## config.mk

```make
export PLATFORM = ihp-sg13g2
export DESIGN_NAME = lfsr_chk_fsm
export DESIGN_NICKNAME = d
export VERILOG_FILES = /design/src/rtl/lfsr_pkg.sv /design/src/rtl/lfsr_chk_fsm.sv
export SDC_FILE = /design/constraint.sdc
export NUM_CORES = 1
export LEC_CHECK = 0
export BUFFER_PORTS_ARGS = -buffer_cell sg13g2_buf_2
export CAP_MARGIN = 20
export CORE_UTILIZATION = 42
export CTS_CLUSTER_DIAMETER = 150
export DETAILED_ROUTE_END_ITERATION = 10
export HOLD_SLACK_MARGIN = 0.05
export PLACE_DENSITY = 0.67
export RECOVER_POWER = 100
export SETUP_SLACK_MARGIN = 0.15
export SLEW_MARGIN = 20
export SYNTH_ARGS = -nofsm -noshare
export SYNTH_HDL_FRONTEND = slang
export SYNTH_SLANG_ARGS = --single-unit
```

## constraint.sdc

```tcl
create_clock -name clk -period 1.4 [get_ports clk]
set_input_delay 0.42 -clock clk [delete_from_list [all_inputs] [get_ports clk]]
set_output_delay 0.42 -clock clk [all_outputs]
set_load 0.03 [all_outputs]
```

## src/rtl/lfsr_pkg.sv

```systemverilog
// Shared definitions for the Fibonacci XNOR LFSR generator and checker:
// supported length range, checker state encoding and the tap table.
package lfsr_pkg;

  localparam int LFSR_N_MIN = 3;
  localparam int LFSR_N_MAX = 10;

  typedef enum logic [1:0] {
    SEED   = 2'd0,
    VERIFY = 2'd1,
    LOCKED = 2'd2
  } chk_state_t;

  // Tap mask for an N-bit register; only bits [N-1:0] are meaningful.
  // Unsupported lengths return an empty mask.
  function automatic logic [LFSR_N_MAX-1:0] lfsr_taps(input int n);
    case (n)
      3:       return 10'b00_0000_0110;
      4:       return 10'b00_0000_1100;
      5:       return 10'b00_0001_0100;
      6:       return 10'b00_0011_0000;
      7:       return 10'b00_0110_0000;
      8:       return 10'b00_1011_1000;
      9:       return 10'b01_0001_0000;
      10:      return 10'b10_0100_0000;
      default: return '0;
    endcase
  endfunction

endpackage

```

## src/rtl/lfsr_chk_fsm.sv

```systemverilog
// Synchronisation controller of the PRBS checker: seed/verify/locked sequencing
// with the seed, consecutive-match and consecutive-miss counters.
module lfsr_chk_fsm
  import lfsr_pkg::*;
#(
  parameter int N        = 8,
  parameter int LOCK_THR = 16,
  parameter int LOSS_THR = 8
) (
  input  logic       clk,
  input  logic       rst,
  input  logic       adv,
  input  logic       match,
  input  logic       all_ones,
  output chk_state_t state,
  output logic       locked
);

  logic [7:0] seed_cnt;
  logic [7:0] match_cnt;
  logic [7:0] miss_cnt;

  always_ff @(posedge clk or negedge rst) begin
    if (!rst) begin
      state     <= SEED;
      seed_cnt  <= '0;
      match_cnt <= '0;
      miss_cnt  <= '0;
      locked    <= 1'b0;
    end else if (adv) begin
      case (state)
        SEED: begin
          if (seed_cnt == 8'(N - 1)) begin
            state     <= VERIFY;
            seed_cnt  <= '0;
            match_cnt <= '0;
          end else begin
            seed_cnt <= seed_cnt + 8'd1;
          end
        end

        // All-ones is the XNOR lockup state: a stuck-high line predicts itself.
        VERIFY: begin
          if (match && !all_ones) begin
            if (match_cnt == 8'(LOCK_THR - 1)) begin
              state     <= LOCKED;
              locked    <= 1'b1;
              match_cnt <= '0;
              miss_cnt  <= '0;
            end else begin
              match_cnt <= match_cnt + 8'd1;
            end
          end else begin
            match_cnt <= '0;
          end
        end

        LOCKED: begin
          if (!match) begin
            if (miss_cnt == 8'(LOSS_THR - 1)) begin
              state    <= SEED;
              locked   <= 1'b0;
              seed_cnt <= '0;
              miss_cnt <= '0;
            end else begin
              miss_cnt <= miss_cnt + 8'd1;
            end
          end else begin
            miss_cnt <= '0;
          end
        end

        default: begin
          state  <= SEED;
          locked <= 1'b0;
        end
      endcase
    end
  end

endmodule

```

==> summary.txt, run 1 <==
Synthesis
  • Post-synthesis compound-gate area fraction: 15.5%
  • Syn Inst Count: 194
  • Post-synth top flop: dfrbpq_1
  • Synthesized-area fraction occupied by and/or/nand/nor cells: 29.0%
  • Most frequent cell after synthesis: dfrbpq_1
  • Post-synthesis cell type count: 31
  • XOR/XNOR Fraction of Synth Area: 0.494%
  • Top cells by area, synth: dfrbpq_1, o21ai_1, inv_1
  • Area fraction of the dominant cell type after synthesis: a little under half
  • Synth area leader: dfrbpq_1
  • Synthesized flop and latch total: 27
  • Mux cell area share after synthesis: 2.47%
  • Ys Warns: 1
  • Sequential share of the synthesized area: 45.0%
  • Syn_nets: 199
  • Synthesized cell area: 2940 sq um
  • Largest family of logic cells by synthesized area: simple AND/OR/NAND/NOR gates
  • Syn avg cell area: around 15 sq um
  • Synth cell count leaders: dfrbpq_1, inv_1, o21ai_1

STA
  • Unrepaired setup endpoints after global routing: no
  • Final Max Slew Viols: 0
  • Fmax: 879 MHz
  • Worst hold slack: 0.305 ns
  • Worst slew margin: between 90% and 100%
  • Worst-Margin Slew: about 0.24 ns
  • Crit share post-route: 81.3%
  • Setup tns final: 0 ns
  • Final setup vio count: 0
  • Pins over their fanout limit: 0
  • Hold Vio Cnt, Final: 0
  • Clock Skew: 0.00490 ns
  • Final Critical Period: 1.14 ns

Floorplanning
  • Die width: 119 microns
  • I/O Pins: 8
  • Die Area: about 14000 sq um
  • Chip height: 119 microns
  • Tap cells: 0
  • Initial Util: 44.6%
  • Site Rows: 21
  • Area of the core: between 6000 and 7000 sq um

Clock network
  • Num CTS Buffers: 5
  • Max clock buf depth: 2
  • Worst-Skew Late Latency: 0.20 ns
  • CTS tree: done
  • Root Buffer: buf_4
  • Hold Buf Count CTS: 0
  • CTS HTree Levels: 2
  • Clock slew at reported path FFs: 0.05 ns
  • Clock sink count: 27

Critical path
  • Max Fanout on Critical Path: 6
  • CP startpoint kind: register
  • Data arrival time of the worst path: 1.21 ns
  • Critical path class: register to register
  • CP Data Required Time: 1.47 ns
  • Setup crit end kind: register
  • Register-to-Register Path Depth: 4

Final layout
  • Nets: 217
  • Layout cell share with drive strength beyond 1: 5.21%
  • N_diodes: 0
  • Area Growth Syn to Fin: 4.32%
  • # fillers: 402
  • Core Util, Final: between 40 and 50%

Route
  • Detail Route Antenna Nets: 0
  • DR vias: roughly 1400
  • Post-Route WL: between 4000 and 5000 microns
  • WL per Instance: 21.4 microns
  • Drt drc: 0
  • Starting DRT DRC Count: 97
  • Pre-Repair DR Iteration Count: 4
  • Vias per std cell: 6.50

Placed design
  • Routability cong.: 0.455
  • IO buf count: 7
  • Dpl hpwl: 3430 microns

Global routing
  • Vias in the first global route: 1407
  • First-pass GRT wire length: about 7900 microns
  • Total GRT Usage: 4.87%
  • Largest net degree at the start of global routing: 9
  • Antenna violations before repair: 0
  • Grt total ovfl: 0

Flow run
  • MaxCap Viol Count: 0

Power and ir drop
  • Max VDD drop: 0.00923 V
  • Tot Pwr: 1.59 mW
  • Power per cell area: 520 nW/um^2
  • Lkg Pwr: 230 nW

Worst hold path
  • Hold path cells: 2
  • Worst hold path type: register to register

Status
  • Outcome: complete, no violations
## path summary, 6_finish.rpt
kind                       slack (ns)      endpoint        start
hold reg to reg                  0.31        locked       locked
max in group asynchronous        0.55  match_cnt[7]          rst
min in group asynchronous        0.55   miss_cnt[5]          rst
setup reg to reg                 0.26  match_cnt[4]  seed_cnt[4]
hold / removal                   0.31        locked       locked
setup / recovery                 0.26  match_cnt[4]  seed_cnt[4]
## per-stage QoR
| stage | cell area (sq um) | worst slack (ns) | instances |
|---|---|---|---|
| 6_report | 3070 | 0.262 | 211 |
| 5_1_grt | 3070 | 0.143 | 211 |
| 4_1_cts | 3080 | 0.285 | 211 |
| 3_5_place_dp | 3000 | 0.0890 | 205 |
| 3_3_place_gp | 3000 | 0.108 | 205 |
| 2_1_floorplan | 2940 | 0.228 | 194 |
## cell type report
class	instances	area (sq um)	area share (%)
clock buffers	5	72.6	2.37
clock inverters	1	5.44	0.178
inverters	25	136	4.44
multi-input cells	135	1390	45.4
flip-flops and latches	27	1320	43.1
repair buffers	18	136	4.44
## layer usage
layer | up-vias | track usage (%) | wire [microns]
Metal1 | 751 | - | -
Metal2 | 599 | 11.9 | 2330
Metal3 | 22 | 8.04 | 2070
Metal4 | 0 | 0 | 121
Metal5 | - | 0 | 0
## registers in the layout, indices dropped and copies added, names as in the netlist
name	cells
seed_cnt	8
locked	1
match_cnt	8
state	2
miss_cnt	8
## logic make-up after synthesis
family / after synthesis
and+or+nand+nor: 86
muxes: 4
xor gates and xnor gates: 1
DFF: 27
AOI/OAI and AO/OA: 44
buffers and inverters: 32
## layout by cell type, fill, tap and decap left out, types with 2 or more instances in the layout
cell type  netlist  layout
buf_2            2       3
nand2_1         10      10
nor4_1           3       3
inv_1           25      26
buf_1            2      15
a21o_1           4       4
o21ai_1         20      20
a21oi_1          4       5
or3_1            4       4
nor2b_1          4       4
a22oi_1         12      12
nand2b_1         3       3
buf_4            2       5
a221oi_1         3       3
nor3_1           8       8
and2_1           2       2
nand3b_1         5       5
nand4_1          8       8
nor2_1          14      13
or4_1            6       6
nand3_1         12      12
mux2_1           4       4
and4_1           3       3
dfrbpq_1        27      27
## critical path, cell delays in order, from the launching register on
cell and delay, ns:
dfrbpq_1 0.22, or4_1 0.23, or3_1 0.22, a21oi_1 0.24
a22oi_1 0.09
## repair_timing
action                                  in CTS  in global routing
endpoints found under the setup margin       0                  3
gates resized for setup                      0                  2
setup buffers                                0                  0
## report_power, final
| group | internal (mW) | switching (mW) | total (mW) |
|---|---|---|---|
| logic | 0.0830 | 0.0823 | 0.165 |
| registers | 1.09 | 0.0493 | 1.14 |
| clock network | 0.134 | 0.152 | 0.286 |
| total | 1.31 | 0.284 | 1.59 |
Power figures use the tool's default switching activity.
==> run 2: changes to the inputs <==
Settings changed: PLACE_DENSITY 0.67 to 0.7.
Clock period 1.4 ns to 1 ns, I/O delays scaled along.
==> summary.txt, run 2 (synthesis gave the netlist of run 1 again) <==
Clock network
  • Max clock buf depth: 2 (unchanged)
  • Hold Buf Count CTS: 0 (unchanged)
  • Worst-Skew Late Latency: 0.20 ns (about the same)
  • Num CTS Buffers: 5 (unchanged)
  • Root Buffer: buf_4
  • Clock sink count: 27 (unchanged)
  • Clock slew at reported path FFs: 0.05 ns (about the same)
  • CTS HTree Levels: 2 (unchanged)
  • CTS tree: done

Placed design
  • Cell area after placement: 3280 sq um (+9.6%)
  • Pre-CTS WS: -0.132 ns (-0.221 ns)
  • Routability cong.: 0.436 (-4.3%)
  • Dpl hpwl: 4020 microns (+17%)
  • IO buf count: 7 (unchanged)
  • Cells after DPL: 240 (+17%)

STA
  • Final Max Slew Viols: 0 (unchanged)
  • Worst-Margin Slew: 0.240 ns (+0.000345 ns)
  • Hold Vio Cnt, Final: 0 (unchanged)
  • Final Critical Period: 1.02 ns (-0.113 ns)
  • Fmax: 976 MHz (+11%)
  • Pins over their fanout limit: 0 (unchanged)
  • Clock Skew: 0.00400 ns (-0.000898 ns)
  • Final worst slack: -0.0246 ns (-0.287 ns)
  • Final setup vio count: 4 (+4)
  • Crit share post-route: 102% (+21 points)
  • Setup tns final: -0.0650 ns (-0.0650 ns)
  • Worst slew margin: 90.4% (about the same)
  • Unrepaired setup endpoints after global routing: yes

Global routing
  • Metal4 Usage GRT: 0.0339% (+0.034 points)
  • Largest net degree at the start of global routing: 9 (unchanged)
  • Grt peak-use layer: Metal2
  • First-pass GRT wire length: 9260 microns (+17%)
  • Routing usage on Metal2: 16.7% (+4.8 points)
  • Metal3 Track Usage GR: 7.76% (-0.28 points)
  • Grt total ovfl: 0 (unchanged)
  • Vias in the first global route: 1544 (+9.7%)
  • Antenna violations before repair: 0 (unchanged)
  • Total GRT Usage: 5.84% (+0.96 points)

Final layout
  • Commonest non-fill, non-tap cell in the layout: buf_1
  • Biggest regs: match_cnt (8), miss_cnt (8), seed_cnt (8)
  • Layout cell share with drive strength beyond 1: 17.2% (+12 points)
  • # fillers: 371 (-7.7%)
  • Post-route cell area: 3700 sq um (+21%)
  • Most frequent cells in the layout: buf_1, inv_1, o21ai_1
  • Nets: 267 (+23%)
  • N_diodes: 0 (unchanged)
  • Non-Filler Instances: 261 (+24%)
  • Area Growth Syn to Fin: 26.0%

Floorplanning
  • Area of the core: 6590 sq um (unchanged)
  • I/O Pins: 8 (unchanged)
  • Die Area: 14100 sq um (unchanged)
  • Tap cells: 0 (unchanged)
  • Die width: 119 microns (unchanged)
  • Site Rows: 21 (unchanged)
  • Chip height: 119 microns (unchanged)
  • Initial Util: 44.6% (unchanged)

Critical path
  • Flop2flop setup slack: -0.02 ns (-0.29 ns)
  • Max Fanout on Critical Path: 8 (+2)
  • Data arrival time of the worst path: 1.11 ns (-0.10 ns)
  • Critical path class: register to register
  • Setup crit end kind: register
  • Reg-to-Reg Start: match_cnt[4]
  • CP startpoint kind: register
  • R2R Path End: miss_cnt[5]
  • CP Data Required Time: 1.08 ns (-0.39 ns)
  • Register-to-Register Path Depth: 5 (+1)

Route
  • Detail Route Antenna Nets: 0 (unchanged)
  • Starting DRT DRC Count: 113 (+16%)
  • Drt drc: 0 (unchanged)
  • Metal2 WL: 3260 microns (+40%)
  • WL per Instance: 21.6 microns (+0.73%)
  • WL Metal3: 2200 microns (+6.2%)
  • Pre-Repair DR Iteration Count: 5 (+1)
  • DR vias: 1603 (+17%)
  • Metal4 wire length: 173 microns (+43%)
  • Vias per std cell: 6.14 (-5.5%)
  • Post-Route WL: 5630 microns (+25%)

Power and ir drop
  • Tot Pwr: 2.34 mW (+47%)
  • Max VDD drop: 0.00598 V (-35%)
  • Lkg Pwr: 201 nW (-12%)
  • Power per cell area: 631 nW/um^2 (+21%)

Worst hold path
  • Hold path cells: 2 (unchanged)
  • Worst hold path type: register to register
  • Hold Crit Endpoint: locked
  • Worst hold start: locked

Status
  • Failing checks: setup timing
  • Outcome: finished, violations left

Flow run
  • MaxCap Viol Count: 0 (unchanged)
run 2: final cells by class:
cell class                 count  area [sq um]  area share (%)
inverter                      25           136            3.67
timing repair buffer          68           680            18.4
sequential                    27          1340            36.2
clock buffer                   5          72.6            1.96
multi-input combinational    135          1470            39.7
clock inverter                 1          5.44           0.147
run 2: per-stage QoR:
stage / hold WS (ns) / util [%]
6_report: 0.317 / 56.2
5_1_grt: 0.333 / 56.2
4_1_cts: 0.315 / 54.9
3_5_place_dp: 0.301 / 49.8
3_3_place_gp: 0.299 / 49.8
2_1_floorplan: 0.284 / -
run 2: timing repair:
| action | in CTS | in global routing |
|---|---|---|
| setup buffers | 10 | 5 |
| gates cloned | 0 | 0 |
| endpoints found under the setup margin | 29 | 30 |
| pin swaps | 15 | 13 |
| gates resized for setup | 26 | 13 |
run 2: routing by layer:
metal / vias to the layer above / share of wire (%)
Metal5: - / 0
Metal4: 0 / 3.1
Metal3: 37 / 39
Metal2: 715 / 58
Metal1: 851 / -
run 2: critical path: stages, from the launching register on:
cell and delay [ns]:
dfrbpq_1 0.18, or4_1 0.21, or4_1 0.24, buf_8 0.10, a22oi_1 0.09, o21ai_1 0.09
run 2: worst max path at each step:
stage	from	to	slack (ns)	cells past startpoint
floorplan	state[1]	miss_cnt[6]	-0.03	6
global placement	adv	miss_cnt[6]	-0.09	5
detailed placement	all_ones	locked	-0.13	7
CTS	match_cnt[4]	miss_cnt[4]	-0.02	5
global route	match_cnt[3]	miss_cnt[4]	-0.11	5
finish	match_cnt[4]	miss_cnt[5]	-0.02	5
run 2: power by group:
part | switching (mW) | total, mW | internal, mW
Clock | 0.236 | 0.425 | 0.188
Combinational | 0.170 | 0.322 | 0.152
Sequential | 0.0511 | 1.59 | 1.54
Total | 0.457 | 2.34 | 1.88
==> run 3: changes to the inputs <==
Settings changed: ABC_AREA set to 1, PLACE_DENSITY 0.7 to 0.67.
Clock period 1 ns to 1.3 ns, I/O delays scaled along.
==> summary.txt, run 3 <==
STA
  • Setup tns final: 0 ns (+0.0650 ns)
  • Worst hold slack: 0.288 ns (-0.0293 ns)
  • Fmax: 900 MHz (-7.8%)
  • Crit share post-route: 85.5% (-17 points)
  • Pins over their fanout limit: 0 (unchanged)
  • Hold Vio Cnt, Final: 0 (unchanged)
  • Worst slew margin: 90.0% (-0.44 points)
  • Final Max Slew Viols: 0 (unchanged)
  • Final Critical Period: 1.11 ns (+0.0871 ns)
  • Clock Skew: 0.00386 ns (-0.000135 ns)
  • Worst-Margin Slew: 0.251 ns (+0.0110 ns)
  • Final setup vio count: 0 (-4)
  • Unrepaired setup endpoints after global routing: yes

Critical path
  • Register-to-Register Path Depth: 9 (+4)
  • CP startpoint kind: register
  • Data arrival time of the worst path: 1.20 ns (+0.09 ns)
  • Setup crit end kind: register
  • Reg-to-Reg Start: match_cnt[0]
  • CP Data Required Time: 1.39 ns (+0.31 ns)
  • Critical path class: register to register
  • Max Fanout on Critical Path: 4 (-4)
  • Worst Setup SP: match_cnt[0]

Placed design
  • Routability cong.: 0.448 (+3.0%)
  • IO buf count: 7 (unchanged)
  • Dpl hpwl: 3400 microns (-15%)

Global routing
  • Total GRT Usage: 4.87% (-0.97 points)
  • Largest net degree at the start of global routing: 9 (unchanged)
  • Vias in the first global route: 1389 (-10%)
  • Antenna violations before repair: 0 (unchanged)
  • Grt total ovfl: 0 (unchanged)
  • First-pass GRT wire length: 7830 microns (-15%)

Worst hold path
  • Hold path cells: 2 (unchanged)
  • Worst hold start: match_cnt[3]
  • Worst hold path type: register to register

Floorplanning
  • Die width: 118 microns (-0.68%)
  • Die Area: 13900 sq um (-1.4%)
  • Area of the core: 6550 sq um (-0.58%)
  • Site Rows: 21 (unchanged)
  • I/O Pins: 8 (unchanged)
  • Tap cells: 0 (unchanged)
  • Chip height: 118 microns (-0.68%)
  • Initial Util: 44.0% (-0.60 points)

Final layout
  • Nets: 246 (-7.9%)
  • Commonest non-fill, non-tap cell in the layout: nand2_1
  • N_diodes: 0 (unchanged)
  • # fillers: 417 (+12%)
  • Layout cell share with drive strength beyond 1: 18.3% (+1.1 points)
  • Most frequent cells in the layout: nand2_1, buf_1, dfrbpq_1
  • Biggest regs: match_cnt (8), miss_cnt (8), seed_cnt (8)
  • Area Growth Syn to Fin: 10.1%

Clock network
  • Worst-Skew Late Latency: 0.20 ns (about the same)
  • Num CTS Buffers: 5 (unchanged)
  • Clock sink count: 27 (unchanged)
  • Hold Buf Count CTS: 0 (unchanged)
  • Clock slew at reported path FFs: 0.05 ns (about the same)
  • CTS tree: done
  • Max clock buf depth: 2 (unchanged)
  • CTS HTree Levels: 2 (unchanged)
  • Root Buffer: buf_4

Synthesis
  • Post-synth top flop: dfrbpq_1
  • Syn_nets: 213 (+7.0%)
  • Syn avg cell area: 13.9 sq um (-8.5%)
  • Post-synthesis cell type count: 24 (-23%)
  • Synthesized cell area: 2880 sq um (-1.9%)
  • Syn Inst Count: 208 (+7.2%)
  • Ys Warns: 1 (unchanged)
  • Synth cell count leaders: nand2_1, dfrbpq_1, inv_1
  • Top cells by area, synth: dfrbpq_1, nand2_1, o21ai_1
  • Synth area leader: dfrbpq_1
  • Area fraction of the dominant cell type after synthesis: 45.9% (+0.87 points)
  • Sequential share of the synthesized area: 45.9% (+0.87 points)
  • Synthesized flop and latch total: 27 (unchanged)
  • Most frequent cell after synthesis: nand2_1

Route
  • Pre-Repair DR Iteration Count: 4 (-1)
  • Drt drc: 0 (unchanged)
  • Starting DRT DRC Count: 52 (-54%)
  • DR vias: 1365 (-15%)
  • Vias per std cell: 5.69 (-7.4%)
  • WL per Instance: 19.4 microns (-9.9%)
  • Detail Route Antenna Nets: 0 (unchanged)
  • Post-Route WL: 4670 microns (-17%)

Status
  • Outcome: complete, no violations

Flow run
  • MaxCap Viol Count: 0 (unchanged)

Power and ir drop
  • Lkg Pwr: 219 nW (+8.8%)
  • Power per cell area: 675 nW/um^2 (+6.9%)
  • Max VDD drop: 0.00456 V (-24%)
[run 3: cell families after synthesis]
logic type,after synthesis,share of synthesized area [%]
buf+inv,22,4.72
compound gates,29,9.50
simple gates,126,37.9
flops,27,45.9
xor+xnor,4,2.01
[run 3: through the flow]
step,utilization [%],power [mW],setup slack (ns),cell area (sq um),instances
final,48.4,2.14,0.188,3170,240
after global routing,48.4,2.26,0.0757,3170,240
after CTS,47.1,2.13,0.189,3090,230
after detailed placement,45.9,1.81,0.0542,3010,224
after global placement,45.9,1.80,0.0457,3010,224
after floorplan,-,1.71,0.223,2880,208
[run 3: repair_timing]
| action | 4_1_cts | 5_1_grt |
|---|---|---|
| endpoints found under the setup margin | 0 | 15 |
| resized for setup | 0 | 9 |
| setup buffers | 0 | 10 |
[run 3: power by group]
part	internal, mW	switching, mW	total [mW]
Sequential	1.32	0.0878	1.41
Clock	0.145	0.174	0.319
Combinational	0.181	0.232	0.413
Total	1.65	0.494	2.14
[run 3: final cells by class]
type / count / area (sq um) / share of cell area [%]
multi-input combinational: 159 / 1420 / 44.7
sequential: 27 / 1340 / 42.1
timing repair buffer: 27 / 220 / 6.92
inverter: 21 / 122 / 3.83
clock buffer: 5 / 72.6 / 2.29
clock inverter: 1 / 5.44 / 0.172
[run 3: metal layers]
| layer | wire length [microns] | GRT usage [%] | part of all wire (%) | vias to the layer above |
|---|---|---|---|---|
| Metal1 | - | - | - | 760 |
| Metal2 | 2480 | 11.4 | 53 | 584 |
| Metal3 | 2070 | 8.41 | 44 | 21 |
| Metal4 | 118 | 0 | 2.5 | 0 |
| Metal5 | 0 | 0 | 0 | - |
[run 3: worst paths after layout]
| check | to | slack (ns) |
|---|---|---|
| min in group asynchronous | seed_cnt[5] | 0.52 |
| hold reg to reg | match_cnt[3] | 0.29 |
| max in group asynchronous | match_cnt[4] | 0.46 |
| setup reg to reg | match_cnt[7] | 0.19 |
| hold / removal | match_cnt[3] | 0.29 |
| setup / recovery | match_cnt[7] | 0.19 |
[run 3: critical path: stages (launching register included)]
cell      delay, ns
dfrbpq_1       0.22
nand2_1        0.07
nor2_1         0.16
inv_1          0.12
nor2_2         0.09
nand2_2        0.08
nor2_2         0.08
nand2_1        0.06
a21oi_1        0.07
nor2_1         0.05
